This run uses the ASAP7 PDK with modified .lib files. The gates' delay, capacitance and power values were changed, so the results differ from those of the original ASAP7. The other PDK files (.lef, .gds, wire RC) are unchanged.

File: config.mk
export PLATFORM = asap7
export DESIGN_NAME = nvme_doorbell_writer
export DESIGN_NICKNAME = d
export VERILOG_FILES = /design/src/rtl/nvme_pkg.sv /design/src/rtl/nvme_rq_mwr_desc.sv /design/src/rtl/nvme_doorbell_writer.sv
export SDC_FILE = /design/constraint.sdc
export NUM_CORES = 1
export LEC_CHECK = 0
export ABC_CLOCK_PERIOD_IN_PS = 460
export BUFFER_PORTS_ARGS = -buffer_cell BUFx2_ASAP7_75t_R
export CAP_MARGIN = 25
export CORE_MARGIN = 1.2
export CORE_UTILIZATION = 51
export CORNER = WC
export DETAILED_ROUTE_END_ITERATION = 8
export GPL_TIMING_DRIVEN = 0
export PLACE_DENSITY = 0.88
export SLEW_MARGIN = 20
export SYNTH_ARGS = -nofsm -noshare
export SYNTH_HDL_FRONTEND = slang
export SYNTH_SLANG_ARGS = --single-unit
export WC_NLDM_LIB_FILES = /design/modified/asap7sc7p5t_AO_RVT_SS_nldm_211120.lib /design/modified/asap7sc7p5t_INVBUF_RVT_SS_nldm_220122.lib /design/modified/asap7sc7p5t_OA_RVT_SS_nldm_211120.lib /design/modified/asap7sc7p5t_SIMPLE_RVT_SS_nldm_211120.lib /design/modified/asap7sc7p5t_SEQ_RVT_SS_nldm_220123.lib
File: constraint.sdc
# times in ps, capacitances in fF
create_clock -name user_clk -period 460 [get_ports user_clk]
set_input_delay 0 -clock user_clk [delete_from_list [all_inputs] [get_ports user_clk]]
set_output_delay 0 -clock user_clk [all_outputs]
set_load 2 [all_outputs]
File: src/rtl/nvme_pkg.sv
// nvme_pkg: shared constants, RQ descriptor field layout and doorbell FSM states
// used by the NVMe doorbell writer and its descriptor packer.
package nvme_pkg;

  localparam logic [63:0] NVME_DB_BASE_OFFSET = 64'h1000;
  localparam logic [3:0]  RQ_REQ_MEMWR        = 4'b0001;

  localparam int RQ_DESC_W         = 128;
  localparam int RQ_DESC_ADDR_LSB  = 2;
  localparam int RQ_DESC_ADDR_MSB  = 63;
  localparam int RQ_DESC_DWCNT_LSB = 64;
  localparam int RQ_DESC_DWCNT_W   = 11;
  localparam int RQ_DESC_REQ_LSB   = 75;
  localparam int RQ_DESC_REQ_W     = 4;
  localparam int RQ_DESC_TAG_LSB   = 96;
  localparam int RQ_DESC_TAG_W     = 8;

  typedef enum logic [1:0] {
    DB_IDLE,
    DB_HDR,
    DB_DATA,
    DB_DONE
  } db_state_e;

endpackage

File: src/rtl/nvme_rq_mwr_desc.sv
// nvme_rq_mwr_desc: combinational packer for the 128-bit RQ Memory Write descriptor
// (address, dword count, request type, tag; all other fields zero).
module nvme_rq_mwr_desc
  import nvme_pkg::*;
(
  input  logic [63:0]                addr_i,
  input  logic [RQ_DESC_DWCNT_W-1:0] dw_cnt_i,
  input  logic [RQ_DESC_TAG_W-1:0]   tag_i,
  output logic [RQ_DESC_W-1:0]       desc_o
);

  // The address field is DW-aligned, so the two byte-offset bits are dropped.
  logic unused_addr_lsbs;
  assign unused_addr_lsbs = ^addr_i[RQ_DESC_ADDR_LSB-1:0];

  always_comb begin
    // NOTE: default the whole output first so every path assigns every bit and no latch is inferred.
    desc_o = '0;
    desc_o[RQ_DESC_ADDR_MSB:RQ_DESC_ADDR_LSB]      = addr_i[RQ_DESC_ADDR_MSB:RQ_DESC_ADDR_LSB];
    desc_o[RQ_DESC_DWCNT_LSB +: RQ_DESC_DWCNT_W]   = dw_cnt_i;
    desc_o[RQ_DESC_REQ_LSB +: RQ_DESC_REQ_W]       = RQ_REQ_MEMWR;
    desc_o[RQ_DESC_TAG_LSB +: RQ_DESC_TAG_W]       = tag_i;
  end

endmodule

File: src/rtl/nvme_doorbell_writer.sv
// nvme_doorbell_writer: latches SQ-tail / CQ-head doorbell requests and writes each as a
// 1-DW PCIe MemWr on the RQ stream. Optional counters with NVME_DB_WRITER_STATS_EN.
module nvme_doorbell_writer
  import nvme_pkg::*;
#(
  parameter int          C_DATA_WIDTH        = 128,
  parameter int          KEEP_WIDTH          = C_DATA_WIDTH / 32,
  parameter int          AXI4_RQ_TUSER_WIDTH = 62,
  parameter logic [63:0] BAR0_BASE           = 64'h0,
  parameter int          DSTRD               = 0,
  parameter int          QID                 = 0
) (
  input  logic                           user_clk,
  input  logic                           user_reset_n,
  input  logic                           user_lnk_up,
  input  logic                           write_sqtdbl,
  input  logic [63:0]                    sqt_addr,
  input  logic                           write_cqhdbl,
  input  logic [63:0]                    cqh_addr,
  output logic                           write_sqtdbl_done,
  output logic                           write_cqhdbl_done,
  output logic [C_DATA_WIDTH-1:0]        s_axis_rq_tdata,
  output logic [KEEP_WIDTH-1:0]          s_axis_rq_tkeep,
  output logic                           s_axis_rq_tlast,
  output logic [AXI4_RQ_TUSER_WIDTH-1:0] s_axis_rq_tuser,
  output logic                           s_axis_rq_tvalid,
`ifdef NVME_DB_WRITER_STATS_EN
  output logic [31:0]                    sq_db_count,
  output logic [31:0]                    cq_db_count,
  output logic [15:0]                    coalesce_count,
`endif
  input  logic                           s_axis_rq_tready
);

  localparam logic [63:0] DB_STRIDE  = 64'd4 << DSTRD;
  localparam logic [63:0] SQ_DB_ADDR = BAR0_BASE + NVME_DB_BASE_OFFSET
                                       + (64'(QID) * 64'd2) * DB_STRIDE;
  localparam logic [63:0] CQ_DB_ADDR = SQ_DB_ADDR + DB_STRIDE;

  db_state_e                      state_q;
  logic                           sq_pend_q, sq_pend_d, cq_pend_q, cq_pend_d;
  logic [15:0]                    sq_val_q, sq_val_d, cq_val_q, cq_val_d;
  logic [15:0]                    val_q;
  logic                           served_cq_q;
  logic [7:0]                     tag_q;
  logic                           sel_sq, sel_cq;
  logic [RQ_DESC_W-1:0]           hdr_desc;
  logic [C_DATA_WIDTH-1:0]        tdata_q;
  logic [KEEP_WIDTH-1:0]          tkeep_q;
  logic [AXI4_RQ_TUSER_WIDTH-1:0] tuser_q;
  logic                           tlast_q, tvalid_q, sq_done_q, cq_done_q;

  // Only the low 16 bits of the doorbell values are meaningful.
  logic unused_addr_hi;
  assign unused_addr_hi = ^{sqt_addr[63:16], cqh_addr[63:16]};

  // A new pulse wins over the clear issued by the IDLE selection in the same cycle,
  // so a request arriving while its own TLP is frozen is served afterwards.
  always_comb begin
    sel_cq    = user_lnk_up && (state_q == DB_IDLE) && cq_pend_q;
    sel_sq    = user_lnk_up && (state_q == DB_IDLE) && !cq_pend_q && sq_pend_q;
    sq_pend_d = sq_pend_q && !sel_sq;
    cq_pend_d = cq_pend_q && !sel_cq;
    sq_val_d  = sq_val_q;
    cq_val_d  = cq_val_q;
    if (write_sqtdbl) begin
      sq_pend_d = 1'b1;
      sq_val_d  = sqt_addr[15:0];
    end
    if (write_cqhdbl) begin
      cq_pend_d = 1'b1;
      cq_val_d  = cqh_addr[15:0];
    end
    if (!user_lnk_up) begin
      sq_pend_d = 1'b0;
      cq_pend_d = 1'b0;
    end
  end

  always_ff @(posedge user_clk or negedge user_reset_n) begin
    if (!user_reset_n) begin
      sq_pend_q <= 1'b0;
      cq_pend_q <= 1'b0;
      sq_val_q  <= '0;
      cq_val_q  <= '0;
    end else begin
      // NOTE: sequential state uses non-blocking assignments so all registers update together at the edge.
      sq_pend_q <= sq_pend_d;
      cq_pend_q <= cq_pend_d;
      sq_val_q  <= sq_val_d;
      cq_val_q  <= cq_val_d;
    end
  end

  nvme_rq_mwr_desc u_desc (
    .addr_i   (sel_cq ? CQ_DB_ADDR : SQ_DB_ADDR),
    .dw_cnt_i (RQ_DESC_DWCNT_W'(1)),
    .tag_i    (tag_q),
    .desc_o   (hdr_desc)
  );

  always_ff @(posedge user_clk or negedge user_reset_n) begin
    if (!user_reset_n) begin
      state_q     <= DB_IDLE;
      val_q       <= '0;
      served_cq_q <= 1'b0;
      tag_q       <= '0;
      tdata_q     <= '0;
      tkeep_q     <= '0;
      tuser_q     <= '0;
      tlast_q     <= 1'b0;
      tvalid_q    <= 1'b0;
      sq_done_q   <= 1'b0;
      cq_done_q   <= 1'b0;
    end else if (!user_lnk_up) begin
      state_q   <= DB_IDLE;
      tdata_q   <= '0;
      tkeep_q   <= '0;
      tuser_q   <= '0;
      tlast_q   <= 1'b0;
      tvalid_q  <= 1'b0;
      sq_done_q <= 1'b0;
      cq_done_q <= 1'b0;
    end else begin
      sq_done_q <= 1'b0;
      cq_done_q <= 1'b0;
      case (state_q)
        DB_IDLE: begin
          if (sel_cq || sel_sq) begin
            served_cq_q <= sel_cq;
            val_q       <= sel_cq ? cq_val_q : sq_val_q;
            tdata_q     <= C_DATA_WIDTH'(hdr_desc);
            tkeep_q     <= KEEP_WIDTH'(4'hF);
            tuser_q     <= AXI4_RQ_TUSER_WIDTH'(4'hF);
            tlast_q     <= 1'b0;
            tvalid_q    <= 1'b1;
            state_q     <= DB_HDR;
          end
        end
        DB_HDR: begin
          if (s_axis_rq_tready) begin
            tdata_q <= C_DATA_WIDTH'(val_q);
            tkeep_q <= KEEP_WIDTH'(1'b1);
            tuser_q <= '0;
            tlast_q <= 1'b1;
            state_q <= DB_DATA;
          end
        end
        DB_DATA: begin
          if (s_axis_rq_tready) begin
            tdata_q   <= '0;
            tkeep_q   <= '0;
            tlast_q   <= 1'b0;
            tvalid_q  <= 1'b0;
            tag_q     <= tag_q + 8'd1;
            sq_done_q <= !served_cq_q;
            cq_done_q <= served_cq_q;
            state_q   <= DB_DONE;
          end
        end
        default: state_q <= DB_IDLE;
      endcase
    end
  end

  assign s_axis_rq_tdata   = tdata_q;
  assign s_axis_rq_tkeep   = tkeep_q;
  assign s_axis_rq_tuser   = tuser_q;
  assign s_axis_rq_tlast   = tlast_q;
  assign s_axis_rq_tvalid  = tvalid_q;
  assign write_sqtdbl_done = sq_done_q;
  assign write_cqhdbl_done = cq_done_q;

`ifdef NVME_DB_WRITER_STATS_EN
  // A pulse only coalesces when its flag is still set and not being taken this cycle.
  logic        sq_coalesce, cq_coalesce;
  logic [16:0] coal_sum;
  logic [31:0] sq_cnt_q, cq_cnt_q;
  logic [15:0] coal_cnt_q;

  assign sq_coalesce = user_lnk_up && write_sqtdbl && sq_pend_q && !sel_sq;
  assign cq_coalesce = user_lnk_up && write_cqhdbl && cq_pend_q && !sel_cq;
  assign coal_sum    = 17'(coal_cnt_q) + 17'(sq_coalesce) + 17'(cq_coalesce);

  always_ff @(posedge user_clk or negedge user_reset_n) begin
    if (!user_reset_n) begin
      sq_cnt_q   <= '0;
      cq_cnt_q   <= '0;
      coal_cnt_q <= '0;
    end else begin
      if (sq_done_q) sq_cnt_q <= sq_cnt_q + 32'd1;
      if (cq_done_q) cq_cnt_q <= cq_cnt_q + 32'd1;
      coal_cnt_q <= coal_sum[16] ? 16'hFFFF : coal_sum[15:0];
    end
  end

  assign sq_db_count    = sq_cnt_q;
  assign cq_db_count    = cq_cnt_q;
  assign coalesce_count = coal_cnt_q;
`endif

endmodule

File: asap7_excerpts/config.mk
# Excerpt of asap7/config.mk
# The design's config.mk overrides what is set with ?=.
export DONT_USE_CELLS          = *x1p*_ASAP7* *xp*_ASAP7*
export DONT_USE_CELLS          += SDF* ICG*
export MIN_ROUTING_LAYER       ?= M2
export MIN_CLK_ROUTING_LAYER   ?= M4
export MAX_ROUTING_LAYER       ?= M7
File: asap7_excerpts/tech.lef
# Excerpt of asap7/lef/asap7_tech_1x_201209.lef
LAYER M2
  TYPE ROUTING ;
  DIRECTION HORIZONTAL ;
  WIDTH 0.018 ;
  PITCH 0.045 0.036 ;
END M2
LAYER M3
  TYPE ROUTING ;
  DIRECTION VERTICAL ;
  PITCH 0.036 ;
  WIDTH 0.018 ;
END M3
LAYER M4
  TYPE ROUTING ;
  DIRECTION HORIZONTAL ;
  PITCH 0.048 ;
  WIDTH 0.024 ;
END M4
LAYER M5
  TYPE ROUTING ;
  DIRECTION VERTICAL ;
  PITCH 0.048 ;
  WIDTH 0.024 ;
END M5
LAYER M6
  TYPE ROUTING ;
  DIRECTION HORIZONTAL ;
  PITCH 0.064 ;
  WIDTH 0.032 ;
END M6
LAYER M7
  TYPE ROUTING ;
  DIRECTION VERTICAL ;
  PITCH 0.064 ;
  WIDTH 0.032 ;
  TYPE ROUTING ;
  DIRECTION VERTICAL ;
END M7
# Excerpt of asap7/lef/asap7sc7p5t_28_R_1x_220121a.lef
SITE asap7sc7p5t
  CLASS CORE ;
  SIZE 0.054 BY 0.270 ;
END asap7sc7p5t
File: asap7_excerpts/setRC.tcl
# Excerpt of asap7/setRC.tcl
# Resistance in kohm and capacitance in fF, per um of wire. Final timing uses extracted values instead.
set_layer_rc -layer M2 -resistance 4.62311E-02 -capacitance 1.84542E-01
set_layer_rc -layer M3 -resistance 3.63251E-02 -capacitance 1.53955E-01
set_layer_rc -layer M4 -resistance 2.03083E-02 -capacitance 1.89434E-01
set_layer_rc -layer M5 -resistance 1.93005E-02 -capacitance 1.71593E-01
set_layer_rc -layer M6 -resistance 1.18619E-02 -capacitance 1.76146E-01
set_layer_rc -layer M7 -resistance 1.25311E-02 -capacitance 1.47030E-01
set_wire_rc -signal -resistance 3.23151E-02 -capacitance 1.73323E-01
set_wire_rc -clock -resistance 5.13971E-02 -capacitance 1.44549E-01
File: asap7_excerpts/modified/cells.lib
/* Modified .lib (not the original ASAP7 values) */
/* An excerpt, not the whole library; the values are the modified ones that the flow read. It holds,
   for a selection of cell families, the type with the most total area after synthesis (run 1). Some
   cells of the worst setup path after synthesis (run 1) are included. Some of that path's arcs have
   their delay table, with only the index points near the path's slews and loads. Where several
   tables fit an arc's edges, the slowest sets its delay; tables that set no delay on this path are
   left out. The other tables are samples, cut to their first index points. All files have the units
   and conditions of the first. Other cells, attributes and tables are omitted. */
/* /design/modified/asap7sc7p5t_AO_RVT_SS_nldm_211120.lib (modified) */
library (asap7sc7p5t_AO_RVT_SS_nldm_211120) {
  delay_model : table_lookup;
  capacitive_load_unit (1,ff);
  leakage_power_unit : "1pW";
  time_unit : "1ps";
  voltage_unit : "1V";
  nom_voltage : 0.63;
  lu_table_template (delay_template_7x7_x1) {
    variable_1 : input_net_transition;
    variable_2 : total_output_net_capacitance;
  }
  power_lut_template (power_template_7x7_x1) {
    variable_1 : input_transition_time;
    variable_2 : total_output_net_capacitance;
  }
  cell (AO21x1_ASAP7_75t_R) {
    area : 0.08748;
    leakage_power () {
      value : 2297.62;
    }
    pin (Y) {
      direction : output;
      function : "(A1 * A2) + (B)";
      timing () {
        related_pin : "A1";
        timing_sense : positive_unate;
        timing_type : combinational;
        cell_rise (delay_template_7x7_x1) {
          index_1 ("5, 10, 20");
          index_2 ("0.72, 1.44");
          values ( \
            "14.2276, 17.2552", \
            "14.9557, 17.985", \
            "16.3639, 19.3735" \
          );
        }
      }
      internal_power () {
        related_pin : "B";
        when : "(!A1 * !A2)";
        rise_power (power_template_7x7_x1) {
          index_1 ("5, 10, 20");
          index_2 ("0.72, 1.44, 2.88");
          values ( \
            "0.132108, 0.136442, 0.139754", \
            "0.128281, 0.132783, 0.136408", \
            "0.121245, 0.125228, 0.129738" \
          );
        }
      }
    }
    pin (A1) {
      direction : input;
      capacitance : 0.41675;
    }
    pin (A2) {
      direction : input;
      capacitance : 0.427884;
    }
    pin (B) {
      direction : input;
      capacitance : 0.428604;
    }
  }
}
/* /design/modified/asap7sc7p5t_INVBUF_RVT_SS_nldm_220122.lib (modified) */
library (asap7sc7p5t_INVBUF_RVT_SS_nldm_211120) {
  lu_table_template (delay_template_7x7_x1) {
    variable_1 : input_net_transition;
    variable_2 : total_output_net_capacitance;
  }
  power_lut_template (power_template_7x7_x1) {
    variable_1 : input_transition_time;
    variable_2 : total_output_net_capacitance;
  }
  cell (BUFx2_ASAP7_75t_R) {
    area : 0.0729;
    leakage_power () {
      value : 1791.61;
    }
    pin (Y) {
      direction : output;
      function : "A";
      timing () {
        related_pin : "A";
        timing_sense : positive_unate;
        timing_type : combinational;
        cell_rise (delay_template_7x7_x1) {
          index_1 ("5, 10");
          index_2 ("1.44, 2.88, 5.76");
          values ( \
            "14.6443, 17.8229, 23.6192", \
            "15.7825, 18.9754, 24.7121" \
          );
        }
      }
      internal_power () {
        related_pin : "A";
        rise_power (power_template_7x7_x1) {
          index_1 ("5, 10");
          index_2 ("1.44, 2.88, 5.76");
          values ( \
            "0.158843, 0.166078, 0.17174", \
            "0.156648, 0.16364, 0.169362" \
          );
        }
      }
    }
    pin (A) {
      direction : input;
      capacitance : 0.43559;
    }
  }
  cell (INVx1_ASAP7_75t_R) {
    area : 0.04374;
    leakage_power () {
      value : 968.806;
    }
    pin (Y) {
      direction : output;
      function : "!A";
      timing () {
        related_pin : "A";
        timing_sense : negative_unate;
        timing_type : combinational;
        cell_rise (delay_template_7x7_x1) {
          index_1 ("5, 10, 20");
          index_2 ("0.72, 1.44");
          values ( \
            "5.96162, 8.77398", \
            "7.0233, 9.85506", \
            "9.126, 12.0173" \
          );
        }
      }
    }
    pin (A) {
      direction : input;
      capacitance : 0.376198;
    }
  }
}
/* /design/modified/asap7sc7p5t_OA_RVT_SS_nldm_211120.lib (modified) */
library (asap7sc7p5t_OA_RVT_SS_nldm_211120) {
  lu_table_template (delay_template_7x7_x1) {
    variable_1 : input_net_transition;
    variable_2 : total_output_net_capacitance;
  }
  cell (OAI22x1_ASAP7_75t_R) {
    area : 0.1458;
    leakage_power () {
      value : 3083.69;
    }
    pin (Y) {
      direction : output;
      function : "(!A1 * !A2) + (!B1 * !B2)";
      timing () {
        related_pin : "A1";
        timing_sense : negative_unate;
        timing_type : combinational;
        cell_rise (delay_template_7x7_x1) {
          index_1 ("5, 10, 20");
          index_2 ("0.72, 1.44, 2.88");
          values ( \
            "11.5175, 15.0817, 22.0626", \
            "12.4099, 16.0129, 23.0457", \
            "14.1702, 17.7556, 24.8605" \
          );
        }
      }
    }
    pin (A1) {
      direction : input;
      capacitance : 0.927191;
    }
    pin (A2) {
      direction : input;
      capacitance : 1.0573;
    }
    pin (B1) {
      direction : input;
      capacitance : 0.846164;
    }
    pin (B2) {
      direction : input;
      capacitance : 0.976162;
    }
  }
}
/* /design/modified/asap7sc7p5t_SIMPLE_RVT_SS_nldm_211120.lib (modified) */
library (asap7sc7p5t_SIMPLE_RVT_SS_nldm_211120) {
  lu_table_template (delay_template_7x7_x1) {
    variable_1 : input_net_transition;
    variable_2 : total_output_net_capacitance;
  }
  cell (AND3x1_ASAP7_75t_R) {
    area : 0.08748;
    leakage_power () {
      value : 2080.76;
    }
    pin (Y) {
      direction : output;
      function : "(A * B * C)";
      timing () {
        related_pin : "A";
        timing_sense : positive_unate;
        timing_type : combinational;
        cell_rise (delay_template_7x7_x1) {
          index_1 ("5, 10");
          index_2 ("0.72, 1.44");
          values ( \
            "23.625, 27.9227", \
            "24.5168, 28.7892" \
          );
        }
      }
    }
    pin (A) {
      direction : input;
      capacitance : 0.384068;
    }
    pin (B) {
      direction : input;
      capacitance : 0.357793;
    }
    pin (C) {
      direction : input;
      capacitance : 0.35724;
    }
  }
  cell (NAND2x1_ASAP7_75t_R) {
    area : 0.08748;
    leakage_power () {
      value : 1223.88;
    }
    pin (Y) {
      direction : output;
      function : "(!A) + (!B)";
      timing () {
        related_pin : "A";
        timing_sense : negative_unate;
        timing_type : combinational;
        cell_rise (delay_template_7x7_x1) {
          index_1 ("5, 10, 20");
          index_2 ("0.72, 1.44");
          values ( \
            "12.5298, 16.5029", \
            "13.9062, 17.9133", \
            "16.8674, 20.8503" \
          );
        }
      }
    }
    pin (A) {
      direction : input;
      capacitance : 0.776915;
    }
    pin (B) {
      direction : input;
      capacitance : 0.776533;
    }
  }
  cell (NOR2x1_ASAP7_75t_R) {
    area : 0.08748;
    leakage_power () {
      value : 2001.74;
    }
    pin (Y) {
      direction : output;
      function : "(!A * !B)";
      timing () {
        related_pin : "A";
        timing_sense : negative_unate;
        timing_type : combinational;
        cell_rise (delay_template_7x7_x1) {
          index_1 ("5, 10");
          index_2 ("0.72, 1.44, 2.88");
          values ( \
            "10.0402, 13.3883, 20.0113", \
            "11.2153, 14.5882, 21.2385" \
          );
        }
      }
    }
    pin (A) {
      direction : input;
      capacitance : 0.846185;
    }
    pin (B) {
      direction : input;
      capacitance : 0.860089;
    }
  }
  cell (OR3x1_ASAP7_75t_R) {
    area : 0.08748;
    leakage_power () {
      value : 1586.3;
    }
    pin (Y) {
      direction : output;
      function : "(A) + (B) + (C)";
      timing () {
        related_pin : "B";
        timing_sense : positive_unate;
        timing_type : combinational;
        cell_fall (delay_template_7x7_x1) {
          index_1 ("20, 40");
          index_2 ("0.72, 1.44");
          values ( \
            "36.0393, 40.4001", \
            "39.4777, 43.8501" \
          );
        }
      }
    }
    pin (A) {
      direction : input;
      capacitance : 0.488769;
    }
    pin (B) {
      direction : input;
      capacitance : 0.454704;
    }
    pin (C) {
      direction : input;
      capacitance : 0.455167;
    }
  }
  cell (OR5x1_ASAP7_75t_R) {
    area : 0.11664;
    pin (Y) {
      direction : output;
      function : "(A) + (B) + (C) + (D) + (E)";
      timing () {
        related_pin : "E";
        timing_sense : positive_unate;
        timing_type : combinational;
        cell_fall (delay_template_7x7_x1) {
          index_1 ("10, 20, 40");
          index_2 ("0.72, 1.44");
          values ( \
            "56.7236, 62.3278", \
            "58.2336, 63.8278", \
            "60.6694, 66.2607" \
          );
        }
      }
    }
    pin (A) {
      direction : input;
      capacitance : 0.429922;
    }
    pin (B) {
      direction : input;
      capacitance : 0.386918;
    }
    pin (C) {
      direction : input;
      capacitance : 0.385543;
    }
    pin (D) {
      direction : input;
      capacitance : 0.386682;
    }
    pin (E) {
      direction : input;
      capacitance : 0.419786;
    }
  }
  cell (TIEHIx1_ASAP7_75t_R) {
    area : 0.04374;
    leakage_power () {
      value : 1.85077;
    }
    pin (H) {
      direction : output;
      function : "1";
    }
  }
  cell (XNOR2x1_ASAP7_75t_R) {
    area : 0.17496;
    pin (Y) {
      direction : output;
      function : "(A * B) + (!A * !B)";
      timing () {
        related_pin : "B";
        timing_sense : positive_unate;
        timing_type : combinational;
        when : "A";
        cell_fall (delay_template_7x7_x1) {
          index_1 ("10, 20, 40, 80");
          index_2 ("0.72, 1.44");
          values ( \
            "26.2923, 29.8984", \
            "29.7685, 33.3785", \
            "36.1688, 39.7452", \
            "45.2726, 48.9396" \
          );
        }
      }
    }
    pin (A) {
      direction : input;
      capacitance : 1.05876;
    }
    pin (B) {
      direction : input;
      capacitance : 1.06546;
    }
  }
  cell (XNOR2x2_ASAP7_75t_R) {
    area : 0.16038;
    leakage_power () {
      value : 3903.15;
    }
    pin (Y) {
      direction : output;
      function : "(A * B) + (!A * !B)";
    }
    pin (A) {
      direction : input;
      capacitance : 0.685665;
    }
    pin (B) {
      direction : input;
      capacitance : 0.652681;
    }
  }
}
/* /design/modified/asap7sc7p5t_SEQ_RVT_SS_nldm_220123.lib (modified) */
library (asap7sc7p5t_SEQ_RVT_SS_nldm_220123) {
  lu_table_template (delay_template_7x7) {
    variable_1 : input_net_transition;
    variable_2 : total_output_net_capacitance;
  }
  power_lut_template (passive_power_template_7x1) {
    variable_1 : input_transition_time;
  }
  cell (DFFASRHQNx1_ASAP7_75t_R) {
    area : 0.37908;
    leakage_power () {
      value : 4404.83;
    }
    pin (QN) {
      direction : output;
      function : "IQN";
      timing () {
        related_pin : "CLK";
        timing_sense : non_unate;
        timing_type : rising_edge;
        cell_fall (delay_template_7x7) {
          index_1 ("5, 10, 20");
          index_2 ("0.72, 1.44, 2.88");
          values ( \
            "40.9761, 45.7462, 52.9859", \
            "41.9105, 46.6913, 53.9325", \
            "43.7983, 48.5671, 55.8108" \
          );
        }
      }
    }
    pin (CLK) {
      direction : input;
      capacitance : 0.403603;
      internal_power () {
        when : "(!D * !RESETN * !SETN * !QN)";
        rise_power (passive_power_template_7x1) {
          index_1 ("5, 10");
          values ( \
            "0.307789, 0.305509" \
          );
        }
      }
    }
    pin (D) {
      direction : input;
      capacitance : 0.490864;
    }
    pin (RESETN) {
      direction : input;
      capacitance : 0.654743;
    }
    pin (SETN) {
      direction : input;
      capacitance : 0.954561;
    }
    ff (IQN,IQNN) {
      clear : "!SETN";
      clocked_on : "CLK";
      next_state : "!D";
      preset : "!RESETN";
    }
  }
}
The following results are with the modified .lib, not the original.
The excerpt's cells in the synthesized netlist (run 1)
{"cell": "DFFASRHQNx1", "n": 92, "area_um2": 34.875}
{"cell": "BUFx2", "n": 251, "area_um2": 18.298}
{"cell": "AO21x1", "n": 78, "area_um2": 6.823}
{"cell": "NOR2x1", "n": 38, "area_um2": 3.324}
{"cell": "INVx1", "n": 61, "area_um2": 2.668}
{"cell": "OAI22x1", "n": 16, "area_um2": 2.333}
{"cell": "AND3x1", "n": 24, "area_um2": 2.100}
{"cell": "XNOR2x2", "n": 4, "area_um2": 0.642}
{"cell": "OR3x1", "n": 5, "area_um2": 0.437}
{"cell": "NAND2x1", "n": 4, "area_um2": 0.350}
{"cell": "XNOR2x1", "n": 2, "area_um2": 0.350}
{"cell": "OR5x1", "n": 1, "area_um2": 0.117}
{"cell": "TIEHIx1", "n": 1, "area_um2": 0.044}
{"cell": "other types (13)", "n": 52, "area_um2": 5.613}
{"cell": "all cells", "n": 629, "area_um2": 77.974}

Cell delays on the worst setup path before layout (run 1)
No wires, ideal clock.
{"block": "synth_launch", "path_kind": "register -> register", "launch_clock_arrival_ps": 0.0}
{"cell": "DFFASRHQNx1", "arc": "CLK->QN", "edges": "rise->fall", "in_slew_ps": 0.0, "output_load_fF": 2.38, "arc_delay_ps": 49.5}
{"cell": "OR3x1", "arc": "B->Y", "edges": "fall->fall", "in_slew_ps": 28.0, "output_load_fF": 0.47, "arc_delay_ps": 35.9}
{"cell": "OR4x1", "arc": "D->Y", "edges": "fall->fall", "in_slew_ps": 12.9, "output_load_fF": 2.75, "arc_delay_ps": 58.4}
{"cell": "OR5x1", "arc": "E->Y", "edges": "fall->fall", "in_slew_ps": 33.9, "output_load_fF": 1.07, "arc_delay_ps": 62.6}
{"cell": "XNOR2x1", "arc": "B->Y", "edges": "fall->fall", "in_slew_ps": 23.7, "output_load_fF": 0.49, "arc_delay_ps": 29.8}
{"block": "synth_path_end", "t_arrival_ps": 236.2, "required_time_ps": 453.7, "path_slack_ps": 217.5}

The following results are with the modified .lib, not the original.
==> results of run 1 <==
## per-stage QoR
step	cell area, sq um	setup WS, ps	std cells
3_3_place_gp	96.8	207	1041
4_1_cts	105	202	1136
5_1_grt	105	191	1136
3_5_place_dp	97.4	204	1043
2_1_floorplan	88.9	217	879
6_report	105	200	1136
## logic make-up (layout without fill, tap and decap cells)
group | count (synthesis) | in the layout
compound gates | 129 | 129
simple gates | 87 | 87
xor+xnor | 6 | 6
flops | 92 | 92
other cells | 2 | 252
buf+inv | 313 | 480
## power by group
part / total, uW / internal (uW) / switching [uW]
registers: 280 / 261 / 18.0
clock network: 102 / 42.6 / 59.2
logic: 182 / 104 / 77.3
total: 564 / 408 / 155
## worst max path at each step
stage	startpoint	slack (ps)	end	cells past startpoint
6_report	state_q[1]$_DFFE_PN0P_	200	s_axis_rq_tdata[13]$_DFFE_PN0P_	7
3_5_place_dp	state_q[1]$_DFFE_PN0P_	204	s_axis_rq_tdata[100]$_DFFE_PN0P_	7
2_1_floorplan	tag_q[1]$_DFFE_PN0P_	217	tag_q[7]$_DFFE_PN0P_	4
3_3_place_gp	state_q[1]$_DFFE_PN0P_	207	s_axis_rq_tdata[96]$_DFFE_PN0P_	7
4_1_cts	state_q[1]$_DFFE_PN0P_	202	s_axis_rq_tdata[100]$_DFFE_PN0P_	7
5_1_grt	state_q[1]$_DFFE_PN0P_	191	s_axis_rq_tdata[14]$_DFFE_PN0P_	7
## synth_stat cells
master / count
AND2x2: 7
AND3x1: 24
AO21x1: 78
AO221x1: 1
AO22x1: 1
AOI21x1: 3
AOI221x1: 2
BUFx2: 251
BUFx3: 1
DFFASRHQNx1: 92
INVx1: 61
NAND2x1: 4
NAND3x1: 2
NOR2x1: 38
OA211x2: 3
OA21x2: 22
OAI21x1: 3
OAI22x1: 16
OR2x2: 3
OR3x1: 5
OR4x1: 3
OR5x1: 1
TIEHIx1: 1
TIELOx1: 1
XNOR2x1: 2
XNOR2x2: 4
## critical path: cells and delay by family, from the launching register on
kind	cells	cell delay, ps
AO/OA/AOI/OAI	2	53
buffers and inverters	3	74
flip-flops	1	59
AND/OR/NAND/NOR	2	56
## metal layers
layer / vias to the layer above / part of all wire, % / GRT usage [%] / routed length, um
M1: 2340 / - / - / -
M2: 2855 / 30 / 17.7 / 493
M3: 463 / 50 / 19.6 / 814
M4: 146 / 13 / 4.08 / 219
M5: 0 / 7.1 / 3.61 / 116
M6: 0 / 0 / 0 / 0
M7: - / 0 / 0 / 0
## flip-flops by register name, summed over array words and instances (netlist names)
| name | cells |
|---|---|
| write_cqhdbl_done | 1 |
| s_axis_rq_tuser | 1 |
| served_cq_q | 1 |
| s_axis_rq_tkeep | 2 |
| s_axis_rq_tdata | 24 |
| s_axis_rq_tvalid | 1 |
| tag_q | 8 |
| s_axis_rq_tlast | 1 |
| cq_val_q | 16 |
| write_sqtdbl_done | 1 |
| sq_pend_q | 1 |
| cq_pend_q | 1 |
| state_q | 2 |
| sq_val_q | 16 |
| val_q | 16 |
## final cells by class
class / count / share of cell area, %
sequential: 92 / 33.3
multi-input combinational: 222 / 20.9
buffer: 252 / 17.5
timing repair buffer: 151 / 11.0
tie: 252 / 10.5
inverter: 61 / 2.54
tap: 90 / 2.50
clock buffer: 10 / 0.987
clock inverter: 6 / 0.737
==> impl_metrics.json, run 1 <==
{
  "run_status": "completed",
  "hold_class": "in2async",
  "utilization_pct": 70.1,
  "first_iter_violations": 125,
  "yosysTopAreaCell": "DFFASRHQNx1",
  "nets": 1175,
  "critPathKind": "reg2reg",
  "synth_top_area_share_pct": 44.7,
  "cts_setup_buffers": 0,
  "hpwl_um": 1260,
  "coreArea_sq_um": 150,
  "first_pass_iters": 2,
  "synth_xor_xnor_area_share_pct": 1.27,
  "drt_wl_total_um": 1640,
  "synthSimpleGateAreaFrac_pct": 10.0,
  "maxCapViolCount": 0,
  "drive_gt1_share_pct": 43.7,
  "synth_comb_area_leader": "buffers and inverters",
  "grt_max_degree": 39,
  "cts-htree-levels": 3,
  "worst_pin_slew_ps": 69.5,
  "grt_pass1_vias": 5546,
  "ys_seq_area_share_pct": 44.7,
  "worst_ep_arrival_time_ps": 297,
  "r2r_slack_ps": 200,
  "yosysWarnings": 1,
  "clk_pin_slew_ps": 25,
  "cts_tree": "built",
  "yosys.area_share.adder_pct": 0,
  "final_common_cell": "BUFx2",
  "initial_utilization_pct": 52.1,
  "synth-compound-area-share_pct": 16.8,
  "multiInputGateArea_sq_um": 22.0,
  "overflow": 0,
  "slowest_stage": "DFFASRHQNx1",
  "cts_buffer_depth": 2,
  "hold-worst-slack_ps": 2.61,
  "ioPinCount": 332,
  "grt_pass1_wl_um": 2580,
  "synthCells": 629,
  "fmax_mhz": 3840,
  "worstReg2RegEnd": "s_axis_rq_tdata[13]$_DFFE_PN0P_",
  "slew_violations": 0,
  "grt_usage_pct": 9.22,
  "wl_per_cell_um": 1.45,
  "synth_cell_types": 26,
  "synth.area.top_cells": "DFFASRHQNx1 45%, BUFx2 23%, AO21x1 8.8%",
  "cts_resized": 0,
  "die_y_um": 14.8,
  "cts.sinks": 92,
  "io_buffers": 72,
  "powerDensity_mw_per_mm2": 5380,
  "worst-r2r-cell-count": 7,
  "fillers": 775,
  "start_kind": "register",
  "vias_per_cell": 5.11,
  "ys_ff_latch": 92,
  "rows": 45,
  "die_area_sq_um": 218,
  "clock_latency_ps": 54,
  "regArea_sq_um": 34.9,
  "cp_common_cell": "BUFx2",
  "cts_buffers": 9,
  "skew_ps": 4.07,
  "globalplace.congestion": 0.530,
  "num_vias": 5804,
  "hold_buffers": 77,
  "layout_common_cells": "399 x BUFx2, 160 x TIELOx1, 92 x DFFASRHQNx1, 92 x TIEHIx1, 78 x AO21x1",
  "cts_root_buffer": "BUFx4",
  "power_leakage_uw": 1.30,
  "critical_path_required_ps": 497,
  "path_cells": "BUFx2, NAND3x1, AO221x1, BUFx2, AND3x1, AO21x1, BUFx2",
  "vdd_drop_max_mv": 1.76,
  "area_delta_synth_final_pct": 34.5,
  "hold_viol": 0,
  "finalPower_uw": 564,
  "avgSynthCellArea_sq_um": 0.124,
  "cpPeakStageDelay_ps": 59,
  "drc_errors": 0,
  "antenna_cells": 0,
  "fin_crit_ps": 260,
  "tns_ps": 0,
  "rsz0062_at_grt": "false",
  "die_x_um": 14.8,
  "finalSetupViolCount": 0,
  "syn-cell-area_sq_um": 78.0,
  "crit_path_end_kind": "register",
  "cp_max_fo": 10,
  "antenna_left": 0,
  "slew-limit-headroom_pct": 78.3,
  "fin_crit_sh_pct": 56.6,
  "worstReg2RegStart": "state_q[1]$_DFFE_PN0P_"
}
No activity file was read; power rests on OpenSTA's default activity.
==> run 2, diff against run 1 <==
--- a/config.mk
+++ b/config.mk
@@ -5,15 +5,15 @@
 export SDC_FILE = /design/constraint.sdc
 export NUM_CORES = 1
 export LEC_CHECK = 0
-export ABC_CLOCK_PERIOD_IN_PS = 460
+export ABC_CLOCK_PERIOD_IN_PS = 230
 export BUFFER_PORTS_ARGS = -buffer_cell BUFx2_ASAP7_75t_R
 export CAP_MARGIN = 25
 export CORE_MARGIN = 1.2
-export CORE_UTILIZATION = 51
+export CORE_UTILIZATION = 43
 export CORNER = WC
 export DETAILED_ROUTE_END_ITERATION = 8
 export GPL_TIMING_DRIVEN = 0
-export PLACE_DENSITY = 0.88
+export PLACE_DENSITY = 0.8
 export SLEW_MARGIN = 20
 export SYNTH_ARGS = -nofsm -noshare
 export SYNTH_HDL_FRONTEND = slang
==> constraint.sdc (replaced) <==
# times in ps, capacitances in fF
create_clock -name user_clk -period 230 [get_ports user_clk]
set_input_delay 0 -clock user_clk [delete_from_list [all_inputs] [get_ports user_clk]]
set_output_delay 0 -clock user_clk [all_outputs]
set_load 2 [all_outputs]
The following results are with the modified .lib, not the original.
==> impl_metrics.json, run 2 (same netlist as run 1, synthesis figures left out) <==
{
  "run_status": "finished, violations left",
  "violations": "setup timing",
  "wl_m2_um": 550,
  "die_y_um": 15.9,
  "area_delta_synth_final_pct": 36.8,
  "pre_cts_ws_ps": -21.4,
  "rows": 49,
  "setup_ws_ps": -11.7,
  "initial_utilization_pct": 44.0,
  "fillers": 998,
  "worst_ep_arrival_time_ps": 289,
  "slew-limit-headroom_pct": 67.0,
  "rsz0062_at_grt": "true",
  "drc_errors": 0,
  "coreArea_sq_um": 177,
  "io_buffers": 72,
  "slew_violations": 0,
  "num_vias": 5797,
  "fin_crit_sh_pct": 105,
  "overflow": 0,
  "nets": 1186,
  "hold_class": "in2reg",
  "hold_viol": 0,
  "fmax_mhz": 4140,
  "regArea_sq_um": 34.9,
  "cts_root_buffer": "BUFx4",
  "cp_max_fo": 4,
  "power_leakage_uw": 1.33,
  "hold-worst-slack_ps": 2.81,
  "maxCapViolCount": 0,
  "cts-htree-levels": 3,
  "wl_m4_um": 172,
  "hpwl_um": 1290,
  "first_pass_iters": 4,
  "clk_pin_slew_ps": 27,
  "die_x_um": 15.9,
  "vdd_drop_max_mv": 4.01,
  "grt_pass1_vias": 5442,
  "skew_ps": 4.86,
  "cts.sinks": 92,
  "cts_buffer_depth": 2,
  "grt_max_degree": 35,
  "globalplace.congestion": 0.547,
  "drive_gt1_share_pct": 44.7,
  "m3_length_um": 750,
  "crit_path_end_kind": "register",
  "worst_pin_slew_ps": 106,
  "cts_buffers": 9,
  "tns_ps": -17.4,
  "powerDensity_mw_per_mm2": 10800,
  "clock_latency_ps": 55,
  "grt_pass1_wl_um": 2520,
  "grt_usage_pct": 7.78,
  "cts_tree": "built",
  "antenna_left": 0,
  "multiInputGateArea_sq_um": 22.2,
  "critPathKind": "reg2reg",
  "first_iter_violations": 131,
  "die_area_sq_um": 252,
  "wl_per_cell_um": 1.39,
  "dp.cells": 1051,
  "critical_path_required_ps": 277,
  "combPwrFrac_pct": 33.1,
  "antenna_cells": 0,
  "internal_power_uw": 834,
  "switchingPower_uw": 317,
  "fin_crit_ps": 242,
  "layout_common_cells": "396 x BUFx2, 160 x TIELOx1, 92 x DFFASRHQNx1, 92 x TIEHIx1, 78 x AO21x1",
  "instances_no_fill": 1155,
  "final_common_cell": "BUFx2",
  "largest_register_ffs": 24,
  "finalSetupViolCount": 2,
  "vias_per_cell": 5.02,
  "seq_power_share_pct": 48.4,
  "p_clk_share_pct": 18.5,
  "drt_wl_total_um": 1600,
  "swShare_pct": 27.5,
  "ioPinCount": 332,
  "start_kind": "register"
}
run 2: cell count changes in the layout (fill, tap and decap cells not counted), sizes merged:
cell / delta
INV: -1
CKINVDC: +1
BUF: +11
run 2: power by group through the flow:
| stage | Sequential (uW) | Clock [uW] | Combinational (uW) |
|---|---|---|---|
| floorplan | 561 | 0 | 282 |
| global placement | 568 | 0 | 332 |
| detailed placement | 568 | 0 | 338 |
| CTS | 557 | 217 | 372 |
| global route | 561 | 228 | 404 |
| finish | 557 | 213 | 382 |
run 2: timing repair:
action,4_1_cts,5_1_grt
setup buffers,6,3
gates resized for setup,7,2
setup endpoints to repair,33,14
hold buffers,79,0
hold endpoints to repair,96,0
pin swaps,3,7
run 2: path summary, 6_finish.rpt:
kind	start	to	slack [ps]	cells after the start
worst max-delay path	tag_q[0]$_DFFE_PN0P_	tag_q[7]$_DFFE_PN0P_	-12	4
worst max register to register	tag_q[0]$_DFFE_PN0P_	tag_q[7]$_DFFE_PN0P_	-12	4
min in group asynchronous	user_reset_n	s_axis_rq_tdata[3]$_DFFE_PN0P_	13	6
worst min-delay path	write_sqtdbl	sq_val_q[10]$_DFFE_PN0P_	3	4
max in group asynchronous	user_reset_n	cq_val_q[7]$_DFFE_PN0P_	169	7
worst min register to register	served_cq_q$_DFFE_PN0P_	write_cqhdbl_done$_DFF_PN0_	39	1
run 2: routing by layer:
| metal | global-route usage [%] | part of all wire (%) | vias up |
|---|---|---|---|
| M1 | - | - | 2359 |
| M2 | 16.0 | 34 | 2891 |
| M3 | 15.7 | 47 | 398 |
| M4 | 2.87 | 11 | 149 |
| M5 | 3.60 | 8.2 | 0 |
| M6 | 0 | 0 | 0 |
| M7 | 0 | 0 | - |
run 2: worst max-delay path: stages, from the launching register on:
cell         delay, ps
DFFASRHQNx1         49
OR3x1               36
OR4x1               54
OR5x1               64
XNOR2x1             31
run 2: through the flow:
stage / total power [uW] / instance area [sq um] / utilization, %
2_1_floorplan: 843 / 88.9 / -
3_3_place_gp: 899 / 97.0 / 54.8
3_5_place_dp: 906 / 97.7 / 55.1
4_1_cts: 1150 / 106 / 60.0
5_1_grt: 1190 / 107 / 60.2
6_report: 1150 / 107 / 60.2
run 2: area by class of cell:
class | instances | share of cell area, %
sequential | 92 | 32.7
clock buffer | 10 | 0.971
tie | 252 | 10.3
multi-input combinational | 222 | 20.8
clock inverter | 6 | 1.04
timing repair buffer | 162 | 11.7
tap | 98 | 2.68
inverter | 61 | 2.52
buffer | 252 | 17.3
==> run 3, diff against run 2 <==
--- a/config.mk
+++ b/config.mk
@@ -14,6 +14,7 @@
 export DETAILED_ROUTE_END_ITERATION = 8
 export GPL_TIMING_DRIVEN = 0
 export PLACE_DENSITY = 0.8
+export SETUP_SLACK_MARGIN = 30.0
 export SLEW_MARGIN = 20
 export SYNTH_ARGS = -nofsm -noshare
 export SYNTH_HDL_FRONTEND = slang
The following results are with the modified .lib, not the original.
==> impl_metrics.json, run 3 (same netlist as run 1, synthesis figures left out) <==
{
  "worst_pin_slew_ps": 102,
  "powerDensity_mw_per_mm2": 10700,
  "finalPower_uw": 1180,
  "first_pass_iters": 4,
  "utilization_pct": 62.5,
  "cts_buffers": 9,
  "finalSetupViolCount": 3,
  "grt_usage_pct": 8.20,
  "area_delta_synth_final_pct": 41.9,
  "swShare_pct": 27.1,
  "die_x_um": 15.9,
  "violations": "setup timing",
  "power_leakage_uw": 1.45,
  "m3_usage_pct": 16.7,
  "nets": 1208,
  "vias_per_cell": 5.08,
  "critical_path_required_ps": 278,
  "grt.busiest_layer": "M3",
  "switchingPower_uw": 319,
  "overflow": 0,
  "hpwl_um": 1290,
  "die_y_um": 15.9,
  "cp_common_cell": "OR4x1",
  "use_m4_pct": 3.44,
  "critPathKind": "reg2reg",
  "skew_ps": 3.32,
  "worst_ep_arrival_time_ps": 287,
  "path_cells": "OR3x1, OR4x1, BUFx3, OR4x1, XNOR2x1",
  "cts-htree-levels": 3,
  "clk_pin_slew_ps": 24,
  "hold_class": "in2reg",
  "die_area_sq_um": 252,
  "io_buffers": 72,
  "first_iter_violations": 80,
  "rsz0062_at_grt": "true",
  "seq_power_share_pct": 47.3,
  "pre_cts_ws_ps": -23.2,
  "drive_gt1_share_pct": 46.1,
  "rows": 49,
  "fin_crit_sh_pct": 104,
  "hold-worst-slack_ps": 3.08,
  "run_status": "finished, violations left",
  "fin_crit_ps": 239,
  "maxCapViolCount": 0,
  "start_kind": "register",
  "r2r_slack_ps": -9,
  "ioPinCount": 332,
  "vdd_drop_max_mv": 3.12,
  "crit_path_end_kind": "register",
  "coreArea_sq_um": 177,
  "antenna_cells": 0,
  "grt_max_degree": 35,
  "wl_per_cell_um": 1.44,
  "drc_errors": 0,
  "cts_tree": "built",
  "grt_pass1_wl_um": 2650,
  "tns_ps": -15.6,
  "layout_common_cells": "364 x BUFx2, 160 x TIELOx1, 92 x DFFASRHQNx1, 92 x TIEHIx1, 77 x AO21x1",
  "cts.sinks": 92,
  "slew_violations": 0,
  "combPwrFrac_pct": 35.9,
  "cts_buffer_depth": 2,
  "num_vias": 5983,
  "cts_root_buffer": "BUFx4",
  "drt_wl_total_um": 1700,
  "setup_ws_ps": -8.86,
  "cp_max_fo": 3,
  "largest_register_ffs": 24,
  "grt_pass1_vias": 5652,
  "antenna_left": 0,
  "hold_viol": 0,
  "final_common_cell": "BUFx2",
  "cpPeakStageDelay_ps": 50,
  "initial_utilization_pct": 44.0,
  "internal_power_uw": 858,
  "globalplace.congestion": 0.548,
  "clock_latency_ps": 54,
  "fmax_mhz": 4190,
  "slew-limit-headroom_pct": 68.0,
  "slowest_stage": "OR4x1",
  "grt_util_m2_pct": 16.7,
  "p_clk_share_pct": 16.8
}
[run 3: area by class of cell]
cell class                      instances  area [sq um]
Clock inverter                          7         0.685
Inverter                               61          2.74
Timing Repair Buffer                  184          15.4
Tap cell                               98          2.86
Clock buffer                            9         0.919
Sequential cell                        92          34.9
Tie cell                              252          11.0
Fill cell                             935          66.5
Multi-Input combinational cell        222          22.4
Buffer                                252          19.8
[run 3: through the flow]
| step | cell area, sq um | std cells |
|---|---|---|
| after floorplan | 89.5 | 879 |
| after global placement | 97.6 | 1049 |
| after detailed placement | 98.3 | 1051 |
| after CTS | 109 | 1170 |
| after global routing | 111 | 1177 |
| final | 111 | 1177 |
[run 3: timing repair]
item                                    4_1_cts  5_1_grt
pin swaps                                    15       39
setup buffers                                22        5
cloned                                        2        2
endpoints found under the setup margin       46       45
hold buffers                                 79        0
hold endpoints to repair                     95        0
resized for setup                            32       28
[run 3: path summary, 6_finish.rpt]
kind / start / end / depth (start not counted)
max: tag_q[2]$_DFFE_PN0P_ / tag_q[6]$_DFFE_PN0P_ / 5
max in group asynchronous: user_reset_n / sq_val_q[11]$_DFFE_PN0P_ / 7
min: write_cqhdbl / cq_val_q[1]$_DFFE_PN0P_ / 5
min reg2reg: served_cq_q$_DFFE_PN0P_ / write_cqhdbl_done$_DFF_PN0_ / 1
max reg2reg: tag_q[2]$_DFFE_PN0P_ / tag_q[6]$_DFFE_PN0P_ / 5
min in group asynchronous: user_reset_n / s_axis_rq_tdata[3]$_DFFE_PN0P_ / 6
[run 3: metal layers]
layer | part of all wire [%] | vias up | wire [um]
M7 | 0 | - | 0
M2 | 33 | 2987 | 553
M3 | 48 | 431 | 814
M6 | 0 | 0 | 0
M4 | 11 | 162 | 191
M1 | - | 2403 | -
M5 | 8.0 | 0 | 136
[run 3: worst max-delay path, delay by kind of cell (launching register included)]
family / cells / cell delay (ps)
AND/OR/NAND/NOR: 3 / 133
flip-flops: 1 / 49
XOR/XNOR: 1 / 29
buffers and inverters: 1 / 20
[run 3: power groups by stage]
stage / clock (uW) / combinational (uW) / sequential [uW]
floorplan: 0 / 289 / 561
global placement: 0 / 339 / 568
detailed placement: 0 / 345 / 568
CTS: 202 / 402 / 557
global route: 214 / 445 / 560
finish: 198 / 423 / 557
